===== config.mk =====
export PLATFORM = ihp-sg13g2
export DESIGN_NAME = arm_datapath
export DESIGN_NICKNAME = d
export VERILOG_FILES = /design/src/rtl/arm_datapath_pkg.sv /design/src/rtl/arm_regfile.sv /design/src/rtl/arm_datapath.sv
export SDC_FILE = /design/constraint.sdc
export NUM_CORES = 2
export LEC_CHECK = 0
export ABC_AREA = 0
export BUFFER_PORTS_ARGS = -buffer_cell sg13g2_buf_2
export CAP_MARGIN = 20
export CELL_PAD_IN_SITES_DETAIL_PLACEMENT = 0
export CELL_PAD_IN_SITES_GLOBAL_PLACEMENT = 1
export CORE_ASPECT_RATIO = 0.8
export CORE_UTILIZATION = 27
export DETAILED_ROUTE_END_ITERATION = 16
export PLACE_DENSITY_LB_ADDON = 0.2
export SETUP_SLACK_MARGIN = 0.15
export SLEW_MARGIN = 15
export SYNTH_ARGS = -nofsm -noshare
export SYNTH_HDL_FRONTEND = slang
export SYNTH_SLANG_ARGS = --single-unit

===== constraint.sdc =====
create_clock -name clk -period 9.92 [get_ports clk]
set_input_delay 0.496 -clock clk [delete_from_list [all_inputs] [get_ports clk]]
set_output_delay 0.496 -clock clk [all_outputs]
set_load 0.01 [all_outputs]

===== src/rtl/arm_datapath_pkg.sv =====
// Shared types and constants for the ARM-style execute datapath.
// Latency: n/a (types only). Backpressure: n/a.
// Holds ALU/shift opcode enums, NZCV bit positions and operand-source codes.
package arm_datapath_pkg;

    typedef enum logic [2:0] {
        ALU_ADD = 3'b000,
        ALU_SUB = 3'b001,
        ALU_AND = 3'b010,
        ALU_ORR = 3'b011,
        ALU_EOR = 3'b100,
        ALU_MOV = 3'b101,
        ALU_MVN = 3'b110,
        ALU_BIC = 3'b111
    } alu_op_e;

    typedef enum logic [1:0] {
        SH_LSL = 2'b00,
        SH_LSR = 2'b01,
        SH_ASR = 2'b10,
        SH_ROR = 2'b11
    } shift_op_e;

    localparam int FLAG_N = 31;
    localparam int FLAG_Z = 30;
    localparam int FLAG_C = 29;
    localparam int FLAG_V = 28;

    // Operand register (A/B) load sources; anything else selects the register file.
    localparam logic [1:0] SEL_IN_REG = 2'b00;
    localparam logic [1:0] SEL_IN_ALU = 2'b01;
    localparam logic [1:0] SEL_IN_PC  = 2'b10;

    localparam logic SEL_SHIFT_IN_REG = 1'b0;
    localparam logic SEL_SHIFT_IN_ALU = 1'b1;

    typedef struct packed {
        logic n;
        logic z;
        logic c;
        logic v;
    } flags_t;

    function automatic logic [31:0] pack_status(input flags_t f);
        logic [31:0] s;
        s         = '0;
        s[FLAG_N] = f.n;
        s[FLAG_Z] = f.z;
        s[FLAG_C] = f.c;
        s[FLAG_V] = f.v;
        return s;
    endfunction

endpackage


===== src/rtl/arm_regfile.sv =====
// 16x32 register file: two synchronous write ports (port 1 wins on collision), three comb reads.
// Latency: write visible one cycle after the edge; reads are combinational with no bypass.
// Backpressure: none, writes always accepted.
module arm_regfile
    import arm_datapath_pkg::*;
#(
    parameter int NREGS = 16,
    parameter int DW    = 32,
    parameter int AW    = $clog2(NREGS)
) (
    input  logic          clk,
    input  logic          rst,
    input  logic [AW-1:0] i_w_addr1,
    input  logic          i_w_en1,
    input  logic [DW-1:0] i_w_dat1,
    input  logic [AW-1:0] i_w_addr2,
    input  logic          i_w_en2,
    input  logic [DW-1:0] i_w_dat2,
    input  logic [AW-1:0] i_rd_addr_a,
    input  logic [AW-1:0] i_rd_addr_b,
    input  logic [AW-1:0] i_rd_addr_s,
    output logic [DW-1:0] o_rd_dat_a,
    output logic [DW-1:0] o_rd_dat_b,
    output logic [DW-1:0] o_rd_dat_s
);

    logic [DW-1:0] r_mem [NREGS];

    // Port 2 is applied first so that port 1 overrides it on an address collision.
    always_ff @(posedge clk or posedge rst) begin
        if (rst) begin
            for (int i = 0; i < NREGS; i++) begin
                r_mem[i] <= '0;
            end
        end else begin
            if (i_w_en2) begin
                r_mem[i_w_addr2] <= i_w_dat2;
            end
            if (i_w_en1) begin
                r_mem[i_w_addr1] <= i_w_dat1;
            end
        end
    end

    assign o_rd_dat_a = r_mem[i_rd_addr_a];
    assign o_rd_dat_b = r_mem[i_rd_addr_b];
    assign o_rd_dat_s = r_mem[i_rd_addr_s];

endmodule


===== src/rtl/arm_datapath.sv =====
// ARM-style execute datapath: regfile, A/B/S operand regs, barrel shifter, ALU, NZCV status.
// Latency: datapath_out is combinational from A/B/S; status_out registered on en_status.
// Backpressure: none. Optional SHIFTER_CARRY_EN routes the shifter carry into C for logical ops.
module arm_datapath
    import arm_datapath_pkg::*;
#(
    parameter int NREGS = 16,
    parameter int DW    = 32
) (
    input  logic          clk,
    input  logic          rst,
    input  logic [3:0]    w_addr1,
    input  logic          w_en1,
    input  logic [3:0]    w_addr2,
    input  logic          w_en2,
    input  logic [3:0]    A_addr,
    input  logic [3:0]    B_addr,
    input  logic [3:0]    shift_addr,
    input  logic [DW-1:0] PC,
    input  logic [1:0]    sel_A_in,
    input  logic [1:0]    sel_B_in,
    input  logic          sel_shift_in,
    input  logic          en_A,
    input  logic          en_B,
    input  logic          en_S,
    input  logic [DW-1:0] shift_imme,
    input  logic          sel_shift,
    input  logic [1:0]    shift_op,
    input  logic          sel_A,
    input  logic          sel_B,
    input  logic          sel_post_shift,
    input  logic [DW-1:0] imme_data,
    input  logic [2:0]    ALU_op,
    input  logic          en_status,
    output logic [DW-1:0] datapath_out,
    output logic [31:0]   status_out
);

    logic [DW-1:0] r_a;
    logic [DW-1:0] r_b;
    logic [DW-1:0] r_s;
    logic [31:0]   r_status;

    logic [DW-1:0] w_rd_a;
    logic [DW-1:0] w_rd_b;
    logic [DW-1:0] w_rd_s;
    logic [DW-1:0] w_res;
    logic [DW-1:0] w_shift;
    logic          w_sh_c;

    arm_regfile #(
        .NREGS(NREGS),
        .DW   (DW)
    ) u_regfile (
        .clk        (clk),
        .rst        (rst),
        .i_w_addr1  (w_addr1),
        .i_w_en1    (w_en1),
        .i_w_dat1   (w_res),
        .i_w_addr2  (w_addr2),
        .i_w_en2    (w_en2),
        .i_w_dat2   (w_shift),
        .i_rd_addr_a(A_addr),
        .i_rd_addr_b(B_addr),
        .i_rd_addr_s(shift_addr),
        .o_rd_dat_a (w_rd_a),
        .o_rd_dat_b (w_rd_b),
        .o_rd_dat_s (w_rd_s)
    );

    always_ff @(posedge clk or posedge rst) begin
        if (rst) begin
            r_a <= '0;
            r_b <= '0;
            r_s <= '0;
        end else begin
            if (en_A) begin
                case (sel_A_in)
                    SEL_IN_ALU: r_a <= w_res;
                    SEL_IN_PC:  r_a <= PC;
                    default:    r_a <= w_rd_a;
                endcase
            end
            if (en_B) begin
                case (sel_B_in)
                    SEL_IN_ALU: r_b <= w_res;
                    SEL_IN_PC:  r_b <= PC;
                    default:    r_b <= w_rd_b;
                endcase
            end
            if (en_S) begin
                if (!sel_shift) begin
                    r_s <= shift_imme;
                end else if (sel_shift_in == SEL_SHIFT_IN_ALU) begin
                    r_s <= w_res;
                end else begin
                    r_s <= w_rd_s;
                end
            end
        end
    end

    // Shifts run on a double-width vector so the bit just past the result is the carry-out
    // and amounts of 32..255 saturate naturally.
    logic [7:0]      w_amt;
    logic [2*DW-1:0] w_lsl;
    logic [2*DW-1:0] w_lsr;
    logic [2*DW-1:0] w_asr;
    logic [2*DW-1:0] w_ror;

    assign w_amt = r_s[7:0];
    assign w_lsl = {{DW{1'b0}}, r_b} << w_amt;
    assign w_lsr = {r_b, {DW{1'b0}}} >> w_amt;
    assign w_asr = $signed({r_b, {DW{1'b0}}}) >>> w_amt;
    assign w_ror = {r_b, r_b} >> w_amt[4:0];

    always_comb begin
        w_shift = r_b;
        w_sh_c  = r_status[FLAG_C];
        if (w_amt != 8'd0) begin
            case (shift_op_e'(shift_op))
                SH_LSL: begin
                    w_shift = w_lsl[DW-1:0];
                    w_sh_c  = w_lsl[DW];
                end
                SH_LSR: begin
                    w_shift = w_lsr[2*DW-1:DW];
                    w_sh_c  = w_lsr[DW-1];
                end
                SH_ASR: begin
                    w_shift = w_asr[2*DW-1:DW];
                    w_sh_c  = w_asr[DW-1];
                end
                SH_ROR: begin
                    w_shift = w_ror[DW-1:0];
                    w_sh_c  = r_b[DW-1];
                end
                default: begin
                    w_shift = r_b;
                end
            endcase
        end
    end

    logic [DW-1:0] w_alu_a;
    logic [DW-1:0] w_alu_b;
    logic [DW-1:0] w_post;
    logic [DW:0]   w_sum;
    logic          w_c;
    logic          w_v;
    logic          w_logic_c;
    logic          w_unused;
    flags_t        w_flags;

    assign w_post  = sel_post_shift ? r_b : w_shift;
    assign w_alu_a = sel_A ? '0 : r_a;
    assign w_alu_b = sel_B ? imme_data : w_post;

`ifdef SHIFTER_CARRY_EN
    assign w_logic_c = w_sh_c;
    assign w_unused  = ^{r_s[DW-1:8], w_lsl[2*DW-1:DW+1], w_lsr[DW-2:0],
                         w_asr[DW-2:0], w_ror[2*DW-1:DW]};
`else
    assign w_logic_c = 1'b0;
    assign w_unused  = ^{r_s[DW-1:8], w_lsl[2*DW-1:DW+1], w_lsr[DW-2:0],
                         w_asr[DW-2:0], w_ror[2*DW-1:DW], w_sh_c};
`endif

    // SUB is A + ~B + 1, so C reads as "no borrow".
    always_comb begin
        w_sum = '0;
        w_res = '0;
        w_c   = w_logic_c;
        w_v   = 1'b0;
        case (alu_op_e'(ALU_op))
            ALU_ADD: begin
                w_sum = {1'b0, w_alu_a} + {1'b0, w_alu_b};
                w_res = w_sum[DW-1:0];
                w_c   = w_sum[DW];
                w_v   = (w_alu_a[DW-1] == w_alu_b[DW-1]) && (w_res[DW-1] != w_alu_a[DW-1]);
            end
            ALU_SUB: begin
                w_sum = {1'b0, w_alu_a} + {1'b0, ~w_alu_b} + {{DW{1'b0}}, 1'b1};
                w_res = w_sum[DW-1:0];
                w_c   = w_sum[DW];
                w_v   = (w_alu_a[DW-1] != w_alu_b[DW-1]) && (w_res[DW-1] != w_alu_a[DW-1]);
            end
            ALU_AND: w_res = w_alu_a & w_alu_b;
            ALU_ORR: w_res = w_alu_a | w_alu_b;
            ALU_EOR: w_res = w_alu_a ^ w_alu_b;
            ALU_MOV: w_res = w_alu_b;
            ALU_MVN: w_res = ~w_alu_b;
            ALU_BIC: w_res = w_alu_a & ~w_alu_b;
            default: w_res = '0;
        endcase
    end

    assign w_flags.n = w_res[DW-1];
    assign w_flags.z = (w_res == '0);
    assign w_flags.c = w_c;
    assign w_flags.v = w_v;

    always_ff @(posedge clk or posedge rst) begin
        if (rst) begin
            r_status <= '0;
        end else if (en_status) begin
            r_status <= pack_status(w_flags);
        end
    end

    assign datapath_out = w_res;
    assign status_out   = r_status;

endmodule


==> flow_metrics.env <==
export IMPL_grt_max_degree=17
export IMPL_initial_core_util_pct=27.2
export IMPL_track_usage_pct=11.1
export IMPL_drt_pass1_iterations=6
export IMPL_portBuffers=149
export IMPL_maxCapViolCount=0
export IMPL_yosys_area_share_simple_pct=21.1
export IMPL_violations="fanout limit"
export IMPL_netlist_instances=6928
export IMPL_cpPeakStageDelay_ns=1.02
export IMPL_wl_per_cell_um=51.4
export IMPL_nWellTaps=0
export IMPL_numCtsBuffers=91
export IMPL_ctsHoldBuffers=0
export IMPL_core_um2=363000
export IMPL_netlist_area_leader_share_pct=29.2
export IMPL_power_density_nw_per_um2=105
export IMPL_synth_xor_area_share_pct=0.617
export IMPL_cts_tree="built"
export IMPL_nets=7290
export IMPL_clock_path_buffers=3
export IMPL_synth_warnings=1
export IMPL_clk_latency_ns=0.36
export IMPL_vias_per_cell=7.52
export IMPL_yosysSeqAreaShare_pct=29.2
export IMPL_drtIter0Drc=3509
export IMPL_critical_path_cell_chain="buf_1 > buf_1 > buf_1 > mux4_1 > nand3_1 > nand4_1 > a22oi_1 > nand2_1 > a221oi_1 > a21oi_1 > nand2_1 > o21ai_1 > a221oi_1 > o21ai_1 > o21ai_1 > a22oi_1 > nor2_1 > mux2_1 > a221oi_1 > inv_1 > buf_2"
export IMPL_cts_sinks=588
export IMPL_fin_area_um2=103000
export IMPL_rsz0062_at_grt="false"
export IMPL_cts_root_buf="buf_16"
export IMPL_skew_ns=0.0128
export IMPL_fmax_mhz=124
export IMPL_synth_most_common_cell="nand2_1"
export IMPL_cts_resized=0
export IMPL_min_period_ns=8.04
export IMPL_worstPathRequired_ns=9.42
export IMPL_maxSlewHeadroom_pct=35.6
export IMPL_cp_slowest_cell="a221oi_1"
export IMPL_io_pins=202
export IMPL_drive_gt1_share_pct=3.62
export IMPL_synthFlopType="dfrbpq_1"
export IMPL_grt_pass1_wl_um=500000
export IMPL_crit_type="reg -> out"
export IMPL_p_leak_nw=16600
export IMPL_die_y_um=576
export IMPL_ys_top_cells_by_area="dfrbpq_1 29%, mux4_1 16%, o21ai_1 10%, nand2_1 8.2%, buf_1 6.0%"
export IMPL_die_w_um=711
export IMPL_place_gp_congestion=0.550
export IMPL_r2r_slack_ns=2.20
export IMPL_post_dp_cell_area_um2=98800
export IMPL_arrival_ns=7.54
export IMPL_startpoint="r_s[0]"
export IMPL_tightest_slew_ns=1.61
export IMPL_rows=142
export IMPL_drv_fanout=1
export IMPL_setup_viol=0
export IMPL_status="finished with violations"
export IMPL_synth_compound_area_share_pct=18.9
export IMPL_syn_area_um2=98800
export IMPL_antenna_found_initial=5
export IMPL_hpwlAfterDp_um=304000
export IMPL_post_cts_setup_buffers=0
export IMPL_routed_wirelength_um=369000
export IMPL_ys_top_cells_by_count="1120 x nand2_1, 1089 x o21ai_1, 813 x buf_1, 637 x nor2_1, 588 x dfrbpq_1"
export IMPL_grt_pass1_vias=53346
export IMPL_min_path_type="reg -> reg"
export IMPL_drc=0
export IMPL_vias=53856
export IMPL_grt_overflow=0
export IMPL_rr_startpoint="r_s[0]"
export IMPL_synth_avg_cell_area_um2=14.3
export IMPL_ant_nets=0
export IMPL_setup_tns_ns=0
export IMPL_synth_area_mux_share_pct=21.0
export IMPL_area_delta_synth_final_pct=4.53
export IMPL_worstRegToRegCells=23
export IMPL_endpoint="datapath_out[29]"
export IMPL_htreeDepth=4
export IMPL_path_max_fanout=8
export IMPL_die_area_um2=410000
export IMPL_hold_viol_final=0
export IMPL_p_total_mw=10.8
export IMPL_final_max_slew_viol_count=0
export IMPL_final_util_pct=28.5
export IMPL_clk_pin_slew_ns=0.03
export IMPL_start_kind="register"
export IMPL_synth_comb_area_leader="simple AND/OR/NAND/NOR gates"
export IMPL_synthDistinctLibCells=38
export IMPL_irDropWorstVdd_v=0.00559
export IMPL_synth_top_cell_by_area="dfrbpq_1"
export IMPL_r2r_end="status_out[30]"
export IMPL_period_share_pct=81.0
export IMPL_synth_seq_cells=588
export IMPL_end_kind="output port"
[state kept, by name, indices dropped and copies added, names as in the netlist]
signal	count
r_b	32
r_s	8
status_out	4
r_a	32
u_regfile.r_mem	512
[through the flow]
stage	setup WS, ns	std cells	hold slack, ns
finish	1.88	7164	0.304
global route	1.34	7157	0.275
CTS	1.96	7157	0.255
detailed placement	2.39	7059	0.297
global placement	2.46	7059	0.289
floorplan	4.26	6955	0.270
[report_power, final]
group          switching [mW]  internal [mW]
clock network           0.817           1.42
registers               0.492           4.15
logic                    2.39           1.55
total                    3.70           7.12
[critical path: cells and delay by family (launching register included)]
kind | cells | cell delay, ns
AOI/OAI and AO/OA | 9 | 4.36
buffers and inverters | 5 | 1.10
DFF | 1 | 0.32
muxes | 2 | 0.69
and+or+nand+nor | 5 | 0.67
[cell type report]
type	count	area [um^2]
Multi-Input combinational cell	5231	60900
Fill cell	24738	259000
Sequential cell	588	28800
Antenna cell	7	38.1
Clock inverter	1	10.9
Timing Repair Buffer	1140	8550
Clock buffer	97	4400
Inverter	72	396
Tie cell	28	203
[worst min-delay path by stage]
| stage | startpoint | endpoint | slack (ns) | depth (start not counted) |
|---|---|---|---|---|
| 4_1_cts | en_S | r_s[3] | 0.26 | 2 |
| 3_5_place_dp | status_out[29] | status_out[29] | 0.30 | 2 |
| 3_3_place_gp | status_out[29] | status_out[29] | 0.29 | 2 |
| 6_report | status_out[29] | status_out[29] | 0.30 | 2 |
| 2_1_floorplan | r_a[19] | r_a[19] | 0.27 | 2 |
| 5_1_grt | en_S | r_s[2] | 0.27 | 2 |
[cell usage in the layout, fill, tap and decap left out, types with 86 or more instances in the layout]
cell type     n
a21o_1       86
a21oi_1     550
a221oi_1    106
a22oi_1     108
and2_1       96
buf_1       990
buf_16       97
buf_2       150
dfrbpq_1    588
mux2_1      278
mux4_1      412
nand2_1    1120
nand2b_1    100
nand3_1     133
nor2_1      637
nor3_1      109
o21ai_1    1089
[logic make-up (layout without fill, tap and decap cells)]
group / Yosys count / in the layout
flip-flops: 588 / 588
AO/OA/AOI/OAI: 1940 / 1940
buffers and inverters: 1108 / 1310
AND/OR/NAND/NOR: 2558 / 2558
multiplexers: 691 / 691
other: 1 / 35
XOR/XNOR: 42 / 42
[per-layer routing]
metal / GRT usage [%] / vias up / wire, um
Metal5: 0.249 / - / 3200
Metal4: 0.308 / 145 / 12800
Metal3: 21.3 / 1620 / 191000
Metal2: 22.6 / 26371 / 161000
Metal1: - / 25720 / -
Note: power is estimated with default switching activity, not from simulation.
